==> src/rtl/axi_llc_partition_ctrl.sv <==
// LLC set-partition controller: computes partition start indices from a
// size table, checks it fits, flushes the LLC, then commits atomically.
// Ports: clk_i, rst_i (async, active-high), bus (slave modport).
package axi_llc_pkg;
  typedef struct packed {
    int unsigned SetAssociativity;
    int unsigned NumLines;
    int unsigned NumBlocks;
    int unsigned IndexLength;
  } llc_cfg_t;
endpackage

module axi_llc_partition_ctrl
  import axi_llc_pkg::*;
#(
  parameter llc_cfg_t    Cfg     = llc_cfg_t'{default: '0},
  parameter int unsigned NumPart = 4
) (
  input  logic clk_i,
  input  logic rst_i,
  axi_llc_partition_ctrl_if.slave bus
);
  // Degenerate zero-length index is widened to keep vectors non-empty.
  localparam int unsigned IW =
    (Cfg.IndexLength < 1) ? 1 : Cfg.IndexLength;
  localparam int unsigned SW = IW + 1;
  localparam int unsigned PW =
    (NumPart > 1) ? $clog2(NumPart) : 1;
  localparam int unsigned AW = SW + PW;
  localparam logic [AW-1:0] NSETS = AW'(2 ** IW);

  typedef enum logic [2:0] {
    IDLE, CALC, CHECK, FLUSH, COMMIT
  } state_t;

  state_t r_state, w_next;

  logic [PW-1:0] r_ptr;
  logic [AW-1:0] r_acc;
  logic [SW-1:0] r_sh_size  [NumPart];
  logic [IW-1:0] r_sh_start [NumPart];
  logic [IW-1:0] r_sh_sidx;
  logic [SW-1:0] r_sh_ssz;
  logic [SW-1:0] r_size  [NumPart];
  logic [IW-1:0] r_start [NumPart];
  logic [IW-1:0] r_sidx;
  logic [SW-1:0] r_ssz;

  logic [SW-1:0] w_cur_size;
  logic          w_over;
  logic          w_last;

  assign w_over = (r_acc >= NSETS);
  assign w_last = (r_ptr == PW'(NumPart - 1));

  always_comb begin
    w_cur_size = '0;
    for (int p = 0; p < NumPart; p++)
      if (r_ptr == PW'(p)) w_cur_size = r_sh_size[p];
  end

  always_ff @(posedge clk_i or posedge rst_i) begin
    if (rst_i) r_state <= IDLE;
    else       r_state <= w_next;
  end

  always_comb begin
    w_next          = r_state;
    bus.cfg_ready_o = 1'b0;
    bus.busy_o      = 1'b1;
    bus.flush_req_o = 1'b0;
    bus.done_o      = 1'b0;
    bus.err_o       = 1'b0;
    unique case (r_state)
      IDLE: begin
        bus.cfg_ready_o = 1'b1;
        bus.busy_o      = 1'b0;
        if (bus.cfg_valid_i) w_next = CALC;
      end
      CALC: begin
        if (w_last) w_next = CHECK;
      end
      CHECK: begin
        bus.err_o = w_over;
        w_next    = w_over ? IDLE : FLUSH;
      end
      FLUSH: begin
        bus.flush_req_o = 1'b1;
        if (bus.flush_ack_i) w_next = COMMIT;
      end
      COMMIT: begin
        bus.done_o = 1'b1;
        w_next     = IDLE;
      end
      default: w_next = IDLE;
    endcase
  end

  always_ff @(posedge clk_i or posedge rst_i) begin
    if (rst_i) begin
      r_ptr     <= '0;
      r_acc     <= '0;
      r_sh_sidx <= '0;
      r_sh_ssz  <= SW'(NSETS);
      r_sidx    <= '0;
      r_ssz     <= SW'(NSETS);
      for (int p = 0; p < NumPart; p++) begin
        r_sh_size[p]  <= '0;
        r_sh_start[p] <= '0;
        r_size[p]     <= '0;
        r_start[p]    <= '0;
      end
    end else begin
      if (r_state == IDLE && bus.cfg_valid_i) begin
        r_ptr <= '0;
        r_acc <= '0;
        for (int p = 0; p < NumPart; p++)
          r_sh_size[p] <= bus.cfg_size_i[p*SW +: SW];
      end
      if (r_state == CALC) begin
        for (int p = 0; p < NumPart; p++)
          if (r_ptr == PW'(p)) r_sh_start[p] <= r_acc[IW-1:0];
        r_acc <= r_acc + AW'(w_cur_size);
        r_ptr <= r_ptr + 1'b1;
      end
      // Remainder of the set space goes to the shared region; the
      // range check guarantees it is at least one set.
      if (r_state == CHECK && !w_over) begin
        r_sh_sidx <= r_acc[IW-1:0];
        r_sh_ssz  <= SW'(NSETS - r_acc);
      end
      if (r_state == COMMIT) begin
        r_sidx <= r_sh_sidx;
        r_ssz  <= r_sh_ssz;
        for (int p = 0; p < NumPart; p++) begin
          r_size[p]  <= r_sh_size[p];
          r_start[p] <= r_sh_start[p];
        end
      end
    end
  end

  // Out-of-range ids fall through to zero.
  always_comb begin
    bus.pat_size_o    = '0;
    bus.start_index_o = '0;
    for (int p = 0; p < NumPart; p++) begin
      if (bus.part_id_i == PW'(p)) begin
        bus.pat_size_o    = r_size[p];
        bus.start_index_o = r_start[p];
      end
    end
  end

  assign bus.share_size_o  = r_ssz;
  assign bus.share_index_o = r_sidx;

endmodule

==> src/rtl/axi_llc_partition_ctrl_if.sv <==
// Partition controller bus: table handshake, flush handshake,
// partition lookup and status. Slave = controller, master = driver.
interface axi_llc_partition_ctrl_if #(
  parameter int unsigned NumPart = 4,
  parameter int unsigned SW      = 5,
  parameter int unsigned IW      = 4,
  parameter int unsigned PW      = 2
);
  logic                  cfg_valid_i;
  logic                  cfg_ready_o;
  logic [NumPart*SW-1:0] cfg_size_i;
  logic                  flush_req_o;
  logic                  flush_ack_i;
  logic [PW-1:0]         part_id_i;
  logic [SW-1:0]         pat_size_o;
  logic [IW-1:0]         start_index_o;
  logic [SW-1:0]         share_size_o;
  logic [IW-1:0]         share_index_o;
  logic                  busy_o;
  logic                  done_o;
  logic                  err_o;

  modport slave (
    input  cfg_valid_i, cfg_size_i,
    input  flush_ack_i, part_id_i,
    output cfg_ready_o, flush_req_o,
    output pat_size_o, start_index_o,
    output share_size_o, share_index_o,
    output busy_o, done_o, err_o
  );

  modport master (
    output cfg_valid_i, cfg_size_i,
    output flush_ack_i, part_id_i,
    input  cfg_ready_o, flush_req_o,
    input  pat_size_o, start_index_o,
    input  share_size_o, share_index_o,
    input  busy_o, done_o, err_o
  );
endinterface

==> src/flat_wrapper.sv <==
// flat-port wrapper written by rule: the top's interface ports become plain ports
module axi_llc_partition_ctrl_flat import axi_llc_pkg::*;
#(
  parameter llc_cfg_t    Cfg     = llc_cfg_t'{default: '0},
  parameter int unsigned NumPart = 4
)
  (clk_i, rst_i, bus_cfg_valid_i, bus_cfg_size_i, bus_flush_ack_i, bus_part_id_i, bus_cfg_ready_o, bus_flush_req_o, bus_pat_size_o, bus_start_index_o, bus_share_size_o, bus_share_index_o, bus_busy_o, bus_done_o, bus_err_o);
  axi_llc_partition_ctrl_if #(.NumPart(NumPart), .SW(5), .IW(4), .PW(2)) bus_i ();
  input  logic clk_i;
  input  logic rst_i;
  input wire logic [$bits(bus_i.cfg_valid_i)-1:0] bus_cfg_valid_i;
  input wire logic [$bits(bus_i.cfg_size_i)-1:0] bus_cfg_size_i;
  input wire logic [$bits(bus_i.flush_ack_i)-1:0] bus_flush_ack_i;
  input wire logic [$bits(bus_i.part_id_i)-1:0] bus_part_id_i;
  output wire logic [$bits(bus_i.cfg_ready_o)-1:0] bus_cfg_ready_o;
  output wire logic [$bits(bus_i.flush_req_o)-1:0] bus_flush_req_o;
  output wire logic [$bits(bus_i.pat_size_o)-1:0] bus_pat_size_o;
  output wire logic [$bits(bus_i.start_index_o)-1:0] bus_start_index_o;
  output wire logic [$bits(bus_i.share_size_o)-1:0] bus_share_size_o;
  output wire logic [$bits(bus_i.share_index_o)-1:0] bus_share_index_o;
  output wire logic [$bits(bus_i.busy_o)-1:0] bus_busy_o;
  output wire logic [$bits(bus_i.done_o)-1:0] bus_done_o;
  output wire logic [$bits(bus_i.err_o)-1:0] bus_err_o;
  assign bus_i.cfg_valid_i = bus_cfg_valid_i;
  assign bus_i.cfg_size_i = bus_cfg_size_i;
  assign bus_i.flush_ack_i = bus_flush_ack_i;
  assign bus_i.part_id_i = bus_part_id_i;
  assign bus_cfg_ready_o = bus_i.cfg_ready_o;
  assign bus_flush_req_o = bus_i.flush_req_o;
  assign bus_pat_size_o = bus_i.pat_size_o;
  assign bus_start_index_o = bus_i.start_index_o;
  assign bus_share_size_o = bus_i.share_size_o;
  assign bus_share_index_o = bus_i.share_index_o;
  assign bus_busy_o = bus_i.busy_o;
  assign bus_done_o = bus_i.done_o;
  assign bus_err_o = bus_i.err_o;
  axi_llc_partition_ctrl #(.Cfg(Cfg), .NumPart(NumPart)) u_core (.clk_i(clk_i), .rst_i(rst_i), .bus(bus_i));
endmodule
==> config.mk <==
export PLATFORM = ihp-sg13g2
export DESIGN_NAME = axi_llc_partition_ctrl_flat
export DESIGN_NICKNAME = d
export VERILOG_FILES = /design/src/rtl/axi_llc_partition_ctrl.sv /design/src/rtl/axi_llc_partition_ctrl_if.sv /design/src/flat_wrapper.sv
export SDC_FILE = /design/constraint.sdc
export NUM_CORES = 1
export LEC_CHECK = 0
export BUFFER_PORTS_ARGS = -buffer_cell sg13g2_buf_2
export CAP_MARGIN = 5
export CORE_ASPECT_RATIO = 1.4
export CORE_MARGIN = 20
export CORE_UTILIZATION = 23
export CTS_CLUSTER_SIZE = 6
export DETAILED_ROUTE_END_ITERATION = 8
export GPL_TIMING_DRIVEN = 0
export PLACE_DENSITY_LB_ADDON = 0.25
export SLEW_MARGIN = 20
export SYNTH_ARGS = -nofsm -noshare
export SYNTH_HDL_FRONTEND = slang
export SYNTH_SLANG_ARGS = --single-unit
==> constraint.sdc <==
create_clock -name clk_i -period 1.5 [get_ports clk_i]
set_input_delay 0.075 -clock clk_i [delete_from_list [all_inputs] [get_ports clk_i]]
set_output_delay 0.075 -clock clk_i [all_outputs]
set_load 0.05 [all_outputs]
After elaboration in Yosys (flattened, before gate mapping). Cells that the tools add are included.

Magnitude comparators: 1. Mux-type cells: 26. Multipliers: 0. Bitwise gates (word level): 0. Divide/modulo/power cells: 0. Reduce and logical (&&, ||, !) cells: 12. Add/subtract/negate cells: 3. Shift-type cells: 0. Equality and inequality tests: 13.

Operator list (number): 2-bit 2-to-1 mux (11); 3-bit case mux with 4 select lines (1); 1-bit 2-to-1 mux (9); 3-bit 2-to-1 mux (3); 2-bit equality test, second input constant (4); 4-bit 2-to-1 mux (2); 2-bit AND reduction (4); 3-bit by 2-bit equality test with 1-bit output, second input constant (2); 4-bit by 2-bit adder with 4-bit output (1); 2-bit by 1-bit equality test with 1-bit output, second input constant (2); 4-bit by 2-bit >= comparator with 1-bit output, second input constant (1); 2-bit logical NOT (2); 2-bit != test, second input constant (2); 3-bit by 1-bit equality test with 1-bit output, second input constant (1); 3-bit equality test, second input constant (1); 3-bit logical NOT (1); 3-bit AND reduction (1); 2-bit by 1-bit adder with 2-bit output, second input constant (1); 1-bit logical AND (2); 2-bit by 1-bit != test with 1-bit output, second input constant (1); 2-bit nonzero test (1); 2-bit subtractor, first input constant (1); 1-bit logical NOT (1).

Bits in writable memories: 0. Bits in read-only memories: 0. Output and inout port bits: 23. Logic and storage cells: 78. Register bits after elaboration: 39. Memories: 0. Bits in latches: 0. Input port bits: 26.

Depth between registers and ports, before layout. Gate-level depths: netlist (run 1).

Word-level depth: 7. Mapped depth: 6. Gate-level depth less buffers: 5.

Worst setup path after synthesis (run 1). OpenSTA, ideal clock, no wires.

Path kind: register to register. Start: register u_core.r_state[1]. End: register u_core.r_ptr[1]. Period minus slack after synthesis: 1.237 ns. Buffers on the path: 1. Stages on the path, launching flop included: 6. Arrival time: 1.118 ns. Path slack: 0.263 ns. Setup time: 0.119 ns. Data required time: 1.381 ns. Cell sequence: dfrbpq_1 nor3_2 nand2_1 buf_2 a21o_1 a21o_1.

Cells in the longest elaborated chain, start to end: 3. Elaborated cells between the ends (all ways): 5. Those cells by class: eq/ne (1); mux (1); reduce/logical (3).

RTL lines: start, declared (line axi_llc_partition_ctrl.sv:36) `state_t r_state, w_next;`; start signal, assigned (line axi_llc_partition_ctrl.sv:64) `else r_state <= w_next;`; 3-bit logical NOT (line axi_llc_partition_ctrl.sv:114) `if (r_state == IDLE && bus.cfg_valid_i) begin`; 1-bit logical AND (line axi_llc_partition_ctrl.sv:114); 2-bit nonzero test (no source line); end signal, assigned (line axi_llc_partition_ctrl.sv:124) `r_ptr <= r_ptr + 1'b1;`; end, declared (line axi_llc_partition_ctrl.sv:38) `logic [PW-1:0] r_ptr;`.

Several ways; a longest one is shown, not always the timed one. A chain may end at the register's enable or synchronous reset.

Worst setup path in the final report (run 1).
Start: register u_core.r_ptr[0]. End: register u_core.r_acc[3].

Cells in the longest elaborated chain, start to end: 7. Elaborated cells between the ends (all ways): 10. Those cells by class: add/sub (1); eq/ne (3); mux (5); reduce/logical (1).

RTL lines: 2-bit logical NOT (line axi_llc_partition_ctrl.sv:59) `if (r_ptr == PW'(p)) w_cur_size = r_sh_size[p];`; 2-bit 2-to-1 mux (3 in a row) (line axi_llc_partition_ctrl.sv:59); 2-bit 2-to-1 mux * (line axi_llc_partition_ctrl.sv:59); 4-bit by 2-bit adder with 4-bit output * (line axi_llc_partition_ctrl.sv:123) `r_acc <= r_acc + AW'(w_cur_size);`; 4-bit 2-to-1 mux * (line axi_llc_partition_ctrl.sv:120) `if (r_state == CALC) begin`; end signal, assigned (line axi_llc_partition_ctrl.sv:123); end, declared (line axi_llc_partition_ctrl.sv:39) `logic [AW-1:0] r_acc;`.

Mark *: on every way between the ends. The rest lies on a longest branch, timed or not.

==> results of run 1 <==
metrics by stage:
step / utilization, % / power, W / setup slack, ps / instance area, µm² / cells
final: 27.8 / 0.00396 / 271 / 3800 / 206
after global routing: 27.8 / 0.00418 / 162 / 3800 / 206
after CTS: 27.7 / 0.00400 / 7.28 / 3790 / 205
after detailed placement: 26.5 / 0.00354 / 232 / 3620 / 192
after global placement: 26.1 / 0.00353 / 225 / 3570 / 184
after floorplan: - / 0.00322 / 263 / 3350 / 160
flip-flops by register name, indices dropped and copies added, names as in the netlist:
signal and flops:
u_core.r_ptr 2, u_core.r_sh_size 8, u_core.r_state 3, u_core.r_acc 4, u_core.r_ssz 2, u_core.r_sh_start 4
u_core.r_sh_ssz 2, u_core.r_size 8, u_core.r_start 4
cells by family after synthesis:
group                     synth area share, %
DFF                                      55.5
muxes                                    23.0
and+or+nand+nor                          8.72
buffers and inverters                    7.83
AOI/OAI and AO/OA                        3.83
xor gates and xnor gates                0.888
other                                   0.222
metal layers:
metal | global-route usage (%) | vias up | wire length, µm
Metal5 | 0 | - | 0
Metal4 | 0 | 0 | 87
Metal3 | 4.24 | 4 | 2020
Metal2 | 9.35 | 467 | 3380
Metal1 | - | 637 | -
area by class of cell:
cell class,count,area share [%]
flip-flops and latches,37,47.8
multi-input cells,81,31.4
repair buffers,35,8.13
plain buffers,19,5.11
clock buffers,9,3.44
tie cells,12,2.29
inverters,10,1.43
clock inverters,3,0.430
worst max path at each step:
stage | start | slack, ps | depth (start not counted) | end
floorplan | u_core.r_state[1] | 260 | 5 | u_core.r_ptr[1]
global placement | rst_i | 220 | 2 | u_core.r_sh_size[7]
detailed placement | u_core.r_state[1] | 230 | 5 | u_core.r_size[7]
CTS | u_core.r_state[1] | 7 | 6 | bus_done_o
global route | u_core.r_state[1] | 160 | 5 | bus_done_o
finish | u_core.r_ptr[0] | 270 | 6 | u_core.r_acc[3]
power groups by stage:
| stage | logic (W) | registers (W) | clock network (W) |
|---|---|---|---|
| after global placement | 0.00132 | 0.00221 | 0 |
| after detailed placement | 0.00133 | 0.00221 | 0 |
| after CTS | 0.00134 | 0.00219 | 0.000471 |
| after floorplan | 0.00109 | 0.00213 | 0 |
| after global routing | 0.00144 | 0.00223 | 0.000512 |
| final | 0.00132 | 0.00218 | 0.000457 |
critical path, delay by kind of cell, from the launching register on:
kind	cells	cell delay (ps)
AO/OA/AOI/OAI	1	170
AND/OR/NAND/NOR	2	250
buffers and inverters	1	90
flip-flops	1	200
multiplexers	2	400
synthesized netlist by cell type:
cell,count,area share [%]
o21ai_1,2,0.56
nand2_1,6,1.3
buf_16,1,1.4
nand2b_1,3,0.83
nand2_2,1,0.33
nand3b_1,1,0.39
dfrbpq_1,37,55
or3_1,1,0.39
mux2_1,31,17
nor3_1,6,1.7
buf_8,1,0.72
mux4_1,5,5.8
nand3_1,3,0.83
a21oi_1,5,1.4
or2_1,1,0.28
a22oi_1,1,0.33
nor3_2,1,0.50
inv_1,10,1.7
a21o_1,4,1.6
buf_1,17,3.8
and2_1,1,0.28
nor2b_1,1,0.28
nor2_2,1,0.33
tielo,1,0.22
xor2_1,2,0.89
and3_1,1,0.39
buf_2,1,0.28
nor2_1,4,0.89
what timing repair did:
item,CTS,global route
resized for setup,0,1
hold buffers,1,0
endpoints found under the setup margin,0,1
setup buffers,0,2
hold endpoints to repair,1,0
==> results.toml, run 1 <==
[synthesis]
seq_area_frac_synth_pct = 55.5
yosysWarnings = 1
synth_area_um2 = 3270
syn-instance-count = 149
synth_cell_types = 28
synth_seq_cells = 37
syn_avg_cell_area_um2 = 21.9

[clocking]
cts.clk_slew.worst_paths_ps = 40
clock_path_buffers = 2
cts.sink_count = 37
cts_tree = "done"
insertion_delay_ps = 230
numCtsBuffers = 9
htreeDepth = 3
clock-root-buffer = "buf_4"

[placed_design]
gp_congestion = 0.483
io_buffers = 24
place_hpwl_um = 4320

[min_path]
worstHoldPathCells = 2
min_path_type = "in2reg"
worstHoldStart = "bus_cfg_valid_i"
min_to = "u_core.r_acc[2]"

[timing]
skew_ps = 3.85
period_minus_slack_ps = 1230
setup_viol = 0
whs_ps = 30.3
fmax_mhz = 813
hold_viol = 0
fin_setup_tns_ps = 0
worstMarginPinSlew_ps = 246
fin_crit_sh_pct = 82.0
drv_fanout = 0
rsz0062_at_grt = "no"
slew_viol_final = 0
relSlewSlack_pct = 90.2

[floorplanning]
core-area_um2 = 13700
initial_utilization_pct = 23.9
n_tap_cell = 0
io-pin-count = 49
die_area_um2 = 25500
rows = 36
fp.dieH_um = 181
die_w_um = 141

[detailed_routing]
vias = 1108
antenna_left = 0
routed_wl_um = 5490
post_drt_wl_per_cell_um = 26.6
dr.pass1.iters = 4
vias_per_cell = 5.38
drtIter0Drc = 38
drcViolationCount = 0

[setup_path]
worst_ep_arrival_time_ps = 1340
critPathSlowestCell = "mux4_1"
rr_worst_depth = 6
cp_slowest_stage_delay_ps = 240
reg2reg_from = "u_core.r_ptr[0]"
worst_r2r_endpoint = "u_core.r_acc[3]"
path_class = "reg2reg"
reg2reg_slack_ps = 270
crit_path_max_fanout = 8
crit_path_start_kind = "flip-flop"
cp_cell_sequence = "buf_16, mux4_1, nand2_2, o21ai_1, and3_1, mux2_1"
cp.required_ps = 1610
worst_setup_path_end_kind = "flip-flop"

[global_route]
grt_pass1_wl_um = 8520
grt_max_degree = 9
grt_pass1_vias = 1202
grt_remaining_overflow = 0
antenna_found_initial = 0
grt.total_usage_pct = 3.25

[finish]
seq_area_um2 = 1810
layout.nets = 231
syn2layout_area_growth_pct = 16.2
fillers = 926
n_antenna_cell = 0
multiInputGateArea_um2 = 1190
drive_gt1_share_pct = 19.4
final_common_cell = "dfrbpq_1"
final_cell_mix = "dfrbpq_1, mux2_1, buf_2"

[power_and_ir_drop]
p_sw_w = 0.00110
switching_share_pct = 27.7
power_density_nw_per_um2 = 1040
p_clk_share_pct = 11.5
ir_drop_mv = 5.26
pwr-share-seq_pct = 55.0
leakage_nw = 633
internal_power_w = 0.00286
power_frac_comb_pct = 33.4

[job]
maxCapViolCount = 0

[run_status]
outcome = "finished, final reports clean"
No activity file was read; power rests on OpenSTA's default activity.
==> run 2, diff against run 1 <==
Clock period 1.5 ns to 1.1 ns, I/O delays scaled along.
==> results.toml, run 2 (synthesis gave the netlist of run 1 again) <==
[run_status]
outcome = "finished, final reports clean"

[detailed_routing]
metal3_length_um = 2180
post_drt_wl_per_cell_um = 25.7
vias = 1173
drtIter0Drc = 58
drcViolationCount = 0
wl_metal4_um = 44
routed_wl_um = 5680
vias_per_cell = 5.31
antenna_left = 0
metal2Wirelength_um = 3460
dr.pass1.iters = 4

[timing]
rsz0062_at_grt = "yes"
setup_ws_ps = 14.0
slew_viol_final = 0
setup_viol = 0
fin_crit_sh_pct = 98.7
hold_viol = 0
fmax_mhz = 921
whs_ps = 21.9
worstMarginPinSlew_ps = 244
period_minus_slack_ps = 1090
relSlewSlack_pct = 90.3
drv_fanout = 0
skew_ps = 5.64
fin_setup_tns_ps = 0

[clocking]
numCtsBuffers = 9
htreeDepth = 3
insertion_delay_ps = 230
clock_path_buffers = 2
cts.clk_slew.worst_paths_ps = 40
clock-root-buffer = "buf_4"
cts.sink_count = 37
cts_tree = "done"

[setup_path]
cp_top_family = "multiplexers"
worst_ep_arrival_time_ps = 1190
crit_path_max_fanout = 3
critPathSlowestCell = "mux4_1"
path_class = "reg2reg"
cp_cell_sequence = "mux4_1, nor2_2, o21ai_1, buf_2, a21o_1, a22oi_1"
worst_setup_path_end_kind = "flip-flop"
worstPathBufferInverterCount = 1
cp_slowest_stage_delay_ps = 300
cp.required_ps = 1200
crit_path_start_kind = "flip-flop"

[placed_design]
io_buffers = 24
pre_cts_slack_ps = -174
gp_congestion = 0.495
dpl_cell_area_um2 = 3630
place_hpwl_um = 4270

[global_route]
grt.total_usage_pct = 3.32
grt_pass1_wl_um = 8810
grt_pass1_vias = 1262
grt_max_degree = 9
grt_remaining_overflow = 0
antenna_found_initial = 0

[floorplanning]
fp.dieH_um = 181
n_tap_cell = 0
rows = 36
io-pin-count = 49
initial_utilization_pct = 23.9
die_area_um2 = 25500
die_w_um = 141
core-area_um2 = 13700

[finish]
n_antenna_cell = 0
fillers = 931
final_common_cell = "buf_1"
final_cell_area_um2 = 3980
layout.nets = 246
reg_top3 = "u_core.r_sh_size x8, u_core.r_size x8"
final_cell_mix = "buf_1, dfrbpq_1, mux2_1"
syn2layout_area_growth_pct = 21.7
drive_gt1_share_pct = 23.5

[power_and_ir_drop]
leakage_nw = 622
ir_drop_mv = 6.25
power_density_nw_per_um2 = 1390

[min_path]
min_path_type = "in2reg"

[job]
maxCapViolCount = 0
run 2: per-stage QoR:
stage | total power [W] | util, % | cells
finish | 0.00551 | 29.1 | 221
floorplan | 0.00441 | - | 160
CTS | 0.00551 | 28.2 | 214
global route | 0.00583 | 29.1 | 221
global placement | 0.00483 | 26.2 | 184
detailed placement | 0.00485 | 26.6 | 192
run 2: layer usage:
metal / vias up / share of wire, % / GRT usage, %
Metal5: - / 0 / 0
Metal1: 666 / - / -
Metal2: 500 / 61 / 9.42
Metal3: 7 / 38 / 4.43
Metal4: 0 / 0.77 / 0
run 2: path summary, 6_finish.rpt:
| kind | start | to | slack [ps] | depth (start not counted) |
|---|---|---|---|---|
| max in group asynchronous | rst_i | u_core.r_start[0] | 260 | 5 |
| worst max-delay path | u_core.r_ptr[0] | u_core.r_acc[2] | 10 | 6 |
| min in group asynchronous | rst_i | u_core.r_state[2] | 250 | 3 |
| worst min-delay path | bus_cfg_valid_i | u_core.r_acc[2] | 20 | 2 |
| worst min register to register | u_core.r_sh_start[1] | u_core.r_start[1] | 320 | 1 |
| worst max register to register | u_core.r_ptr[0] | u_core.r_acc[2] | 10 | 6 |
run 2: area by class of cell:
| class | instances | area [µm²] | share of cell area (%) |
|---|---|---|---|
| clock buffers | 9 | 131 | 3.28 |
| repair buffers | 52 | 501 | 12.6 |
| flip-flops and latches | 37 | 1820 | 45.8 |
| clock inverters | 3 | 16.3 | 0.411 |
| plain buffers | 17 | 149 | 3.74 |
| inverters | 10 | 56.2 | 1.41 |
| multi-input cells | 81 | 1220 | 30.6 |
| tie cells | 12 | 87.1 | 2.19 |
run 2: where the power goes:
| part | switching [W] | internal (W) | total (W) |
|---|---|---|---|
| registers | 0.000278 | 0.00270 | 0.00298 |
| logic | 0.000960 | 0.000954 | 0.00191 |
| clock network | 0.000310 | 0.000308 | 0.000618 |
run 2: what timing repair did:
item,in CTS,in global routing
setup buffers,11,6
hold endpoints to repair,1,4
gates resized for setup,8,7
hold buffers,1,4
pin swaps,5,5
endpoints found under the setup margin,18,26
==> run 3, diff against run 2 <==
Settings changed: CORE_ASPECT_RATIO 1.4 to 1.5.
Clock period 1.1 ns to 1 ns, I/O delays scaled along.
==> results.toml, run 3 (synthesis gave the netlist of run 1 again) <==
[global_route]
antenna_found_initial = 0
grt_remaining_overflow = 0
grt_max_degree = 9
grt.total_usage_pct = 3.37
grt_pass1_wl_um = 8730
grt_pass1_vias = 1217

[power_and_ir_drop]
leakage_nw = 618
power_density_nw_per_um2 = 1630
ir_drop_mv = 4.90

[floorplanning]
rows = 37
initial_utilization_pct = 24.1
die_area_um2 = 25500
core-area_um2 = 13600
io-pin-count = 49
die_w_um = 137
fp.dieH_um = 186
n_tap_cell = 0

[timing]
skew_ps = 3.51
period_minus_slack_ps = 1090
fmax_mhz = 915
hold_viol = 0
drv_fanout = 0
relSlewSlack_pct = 90.0
setup_ws_ps = -93.2
worstMarginPinSlew_ps = 251
fin_crit_sh_pct = 109
setup_viol = 3
rsz0062_at_grt = "yes"
fin_setup_tns_ps = -250
slew_viol_final = 0

[finish]
reg_top3 = "u_core.r_sh_size x8, u_core.r_size x8"
n_antenna_cell = 0
final_cell_area_um2 = 4010
syn2layout_area_growth_pct = 22.7
drive_gt1_share_pct = 25.8
final_cell_mix = "buf_1, dfrbpq_1, mux2_1"
final_common_cell = "buf_1"
layout.nets = 238
utilization_pct = 29.6

[detailed_routing]
dr.pass1.iters = 4
vias_per_cell = 5.27
drtIter0Drc = 99
drcViolationCount = 0
antenna_left = 0
routed_wl_um = 5720
post_drt_wl_per_cell_um = 26.4
vias = 1144

[setup_path]
worst_setup_path_end_kind = "flip-flop"
worst_r2r_endpoint = "u_core.r_acc[3]"
worst_ep_arrival_time_ps = 1150
crit_path_max_fanout = 3
reg2reg_slack_ps = -90
rr_worst_depth = 5
critPathSlowestCell = "mux4_1"
path_class = "reg2reg"
cp_slowest_stage_delay_ps = 240
cp.required_ps = 1050
reg2reg_from = "u_core.r_ptr[0]"
cp_cell_sequence = "mux4_1, nand2_2, o21ai_1, and3_1, mux2_1"
crit_path_start_kind = "flip-flop"

[min_path]
min_to = "u_core.r_state[2]"
worstHoldPathCells = 2
worstHoldStart = "bus_flush_ack_i"
min_path_type = "in2reg"

[clocking]
cts_tree = "done"
numCtsBuffers = 9
cts.sink_count = 37
clock-root-buffer = "buf_8"
cts.clk_slew.worst_paths_ps = 30
insertion_delay_ps = 170
htreeDepth = 3
clock_path_buffers = 2

[placed_design]
io_buffers = 24
dpl_cell_area_um2 = 3650
place_hpwl_um = 4390
gp_congestion = 0.496

[run_status]
outcome = "finished, violations left"
failed_checks = "negative setup slack"

[job]
maxCapViolCount = 0
-- run 3: repair_timing --
item	in CTS	in global routing
setup buffers	6	6
hold endpoints to repair	0	0
gates resized for setup	11	6
hold buffers	0	0
pin swaps	5	4
setup endpoints to repair	27	19
-- run 3: how the worst max path moves through the flow --
stage / start / end / slack, ps / cells past startpoint
after floorplan: u_core.r_state[1] / u_core.r_ptr[1] / -140 / 5
after global routing: u_core.r_ptr[0] / u_core.r_acc[2] / -140 / 6
after CTS: u_core.r_ptr[0] / u_core.r_acc[3] / -120 / 5
after detailed placement: u_core.r_state[1] / u_core.r_size[1] / -220 / 5
final: u_core.r_ptr[0] / u_core.r_acc[3] / -90 / 5
after global placement: rst_i / u_core.r_sh_size[7] / -270 / 2
-- run 3: final cells by class --
| cell class | instances | area [µm²] |
|---|---|---|
| plain buffers | 17 | 158 |
| flip-flops and latches | 37 | 1820 |
| repair buffers | 44 | 403 |
| clock buffers | 13 | 241 |
| multi-input cells | 81 | 1220 |
| fillers | 915 | 9550 |
| inverters | 10 | 59.9 |
| clock inverters | 3 | 16.3 |
| tie cells | 12 | 87.1 |
-- run 3: metrics by stage --
step           std cells  hold WS (ps)  power [W]  worst slack [ps]
2_1_floorplan        160           129    0.00487              -140
3_3_place_gp         184           213    0.00534              -273
3_5_place_dp         192           215    0.00536              -219
4_1_cts              211          29.7    0.00653              -121
5_1_grt              217          21.2    0.00688              -141
6_report             217          37.8    0.00653             -93.2
-- run 3: power breakdown --
part | total (W) | internal, W | switching, W
combinational | 0.00210 | 0.00105 | 0.00105
clock | 0.00113 | 0.000714 | 0.000411
sequential | 0.00330 | 0.00298 | 0.000316
-- run 3: routing by layer --
layer	part of all wire, %	vias up	wire length (µm)	GRT usage, %
Metal1	-	654	-	-
Metal2	64	484	3690	10.3
Metal3	35	6	2020	4.09
Metal4	0.24	0	14	0
Metal5	0	-	0	0
-- run 3: worst max-delay path, delay by kind of cell, from the launching register on --
family / cells / cell delay [ps]
multiplexers: 2 / 400
AO/OA/AOI/OAI: 1 / 150
AND/OR/NAND/NOR: 2 / 230
flip-flops: 1 / 200
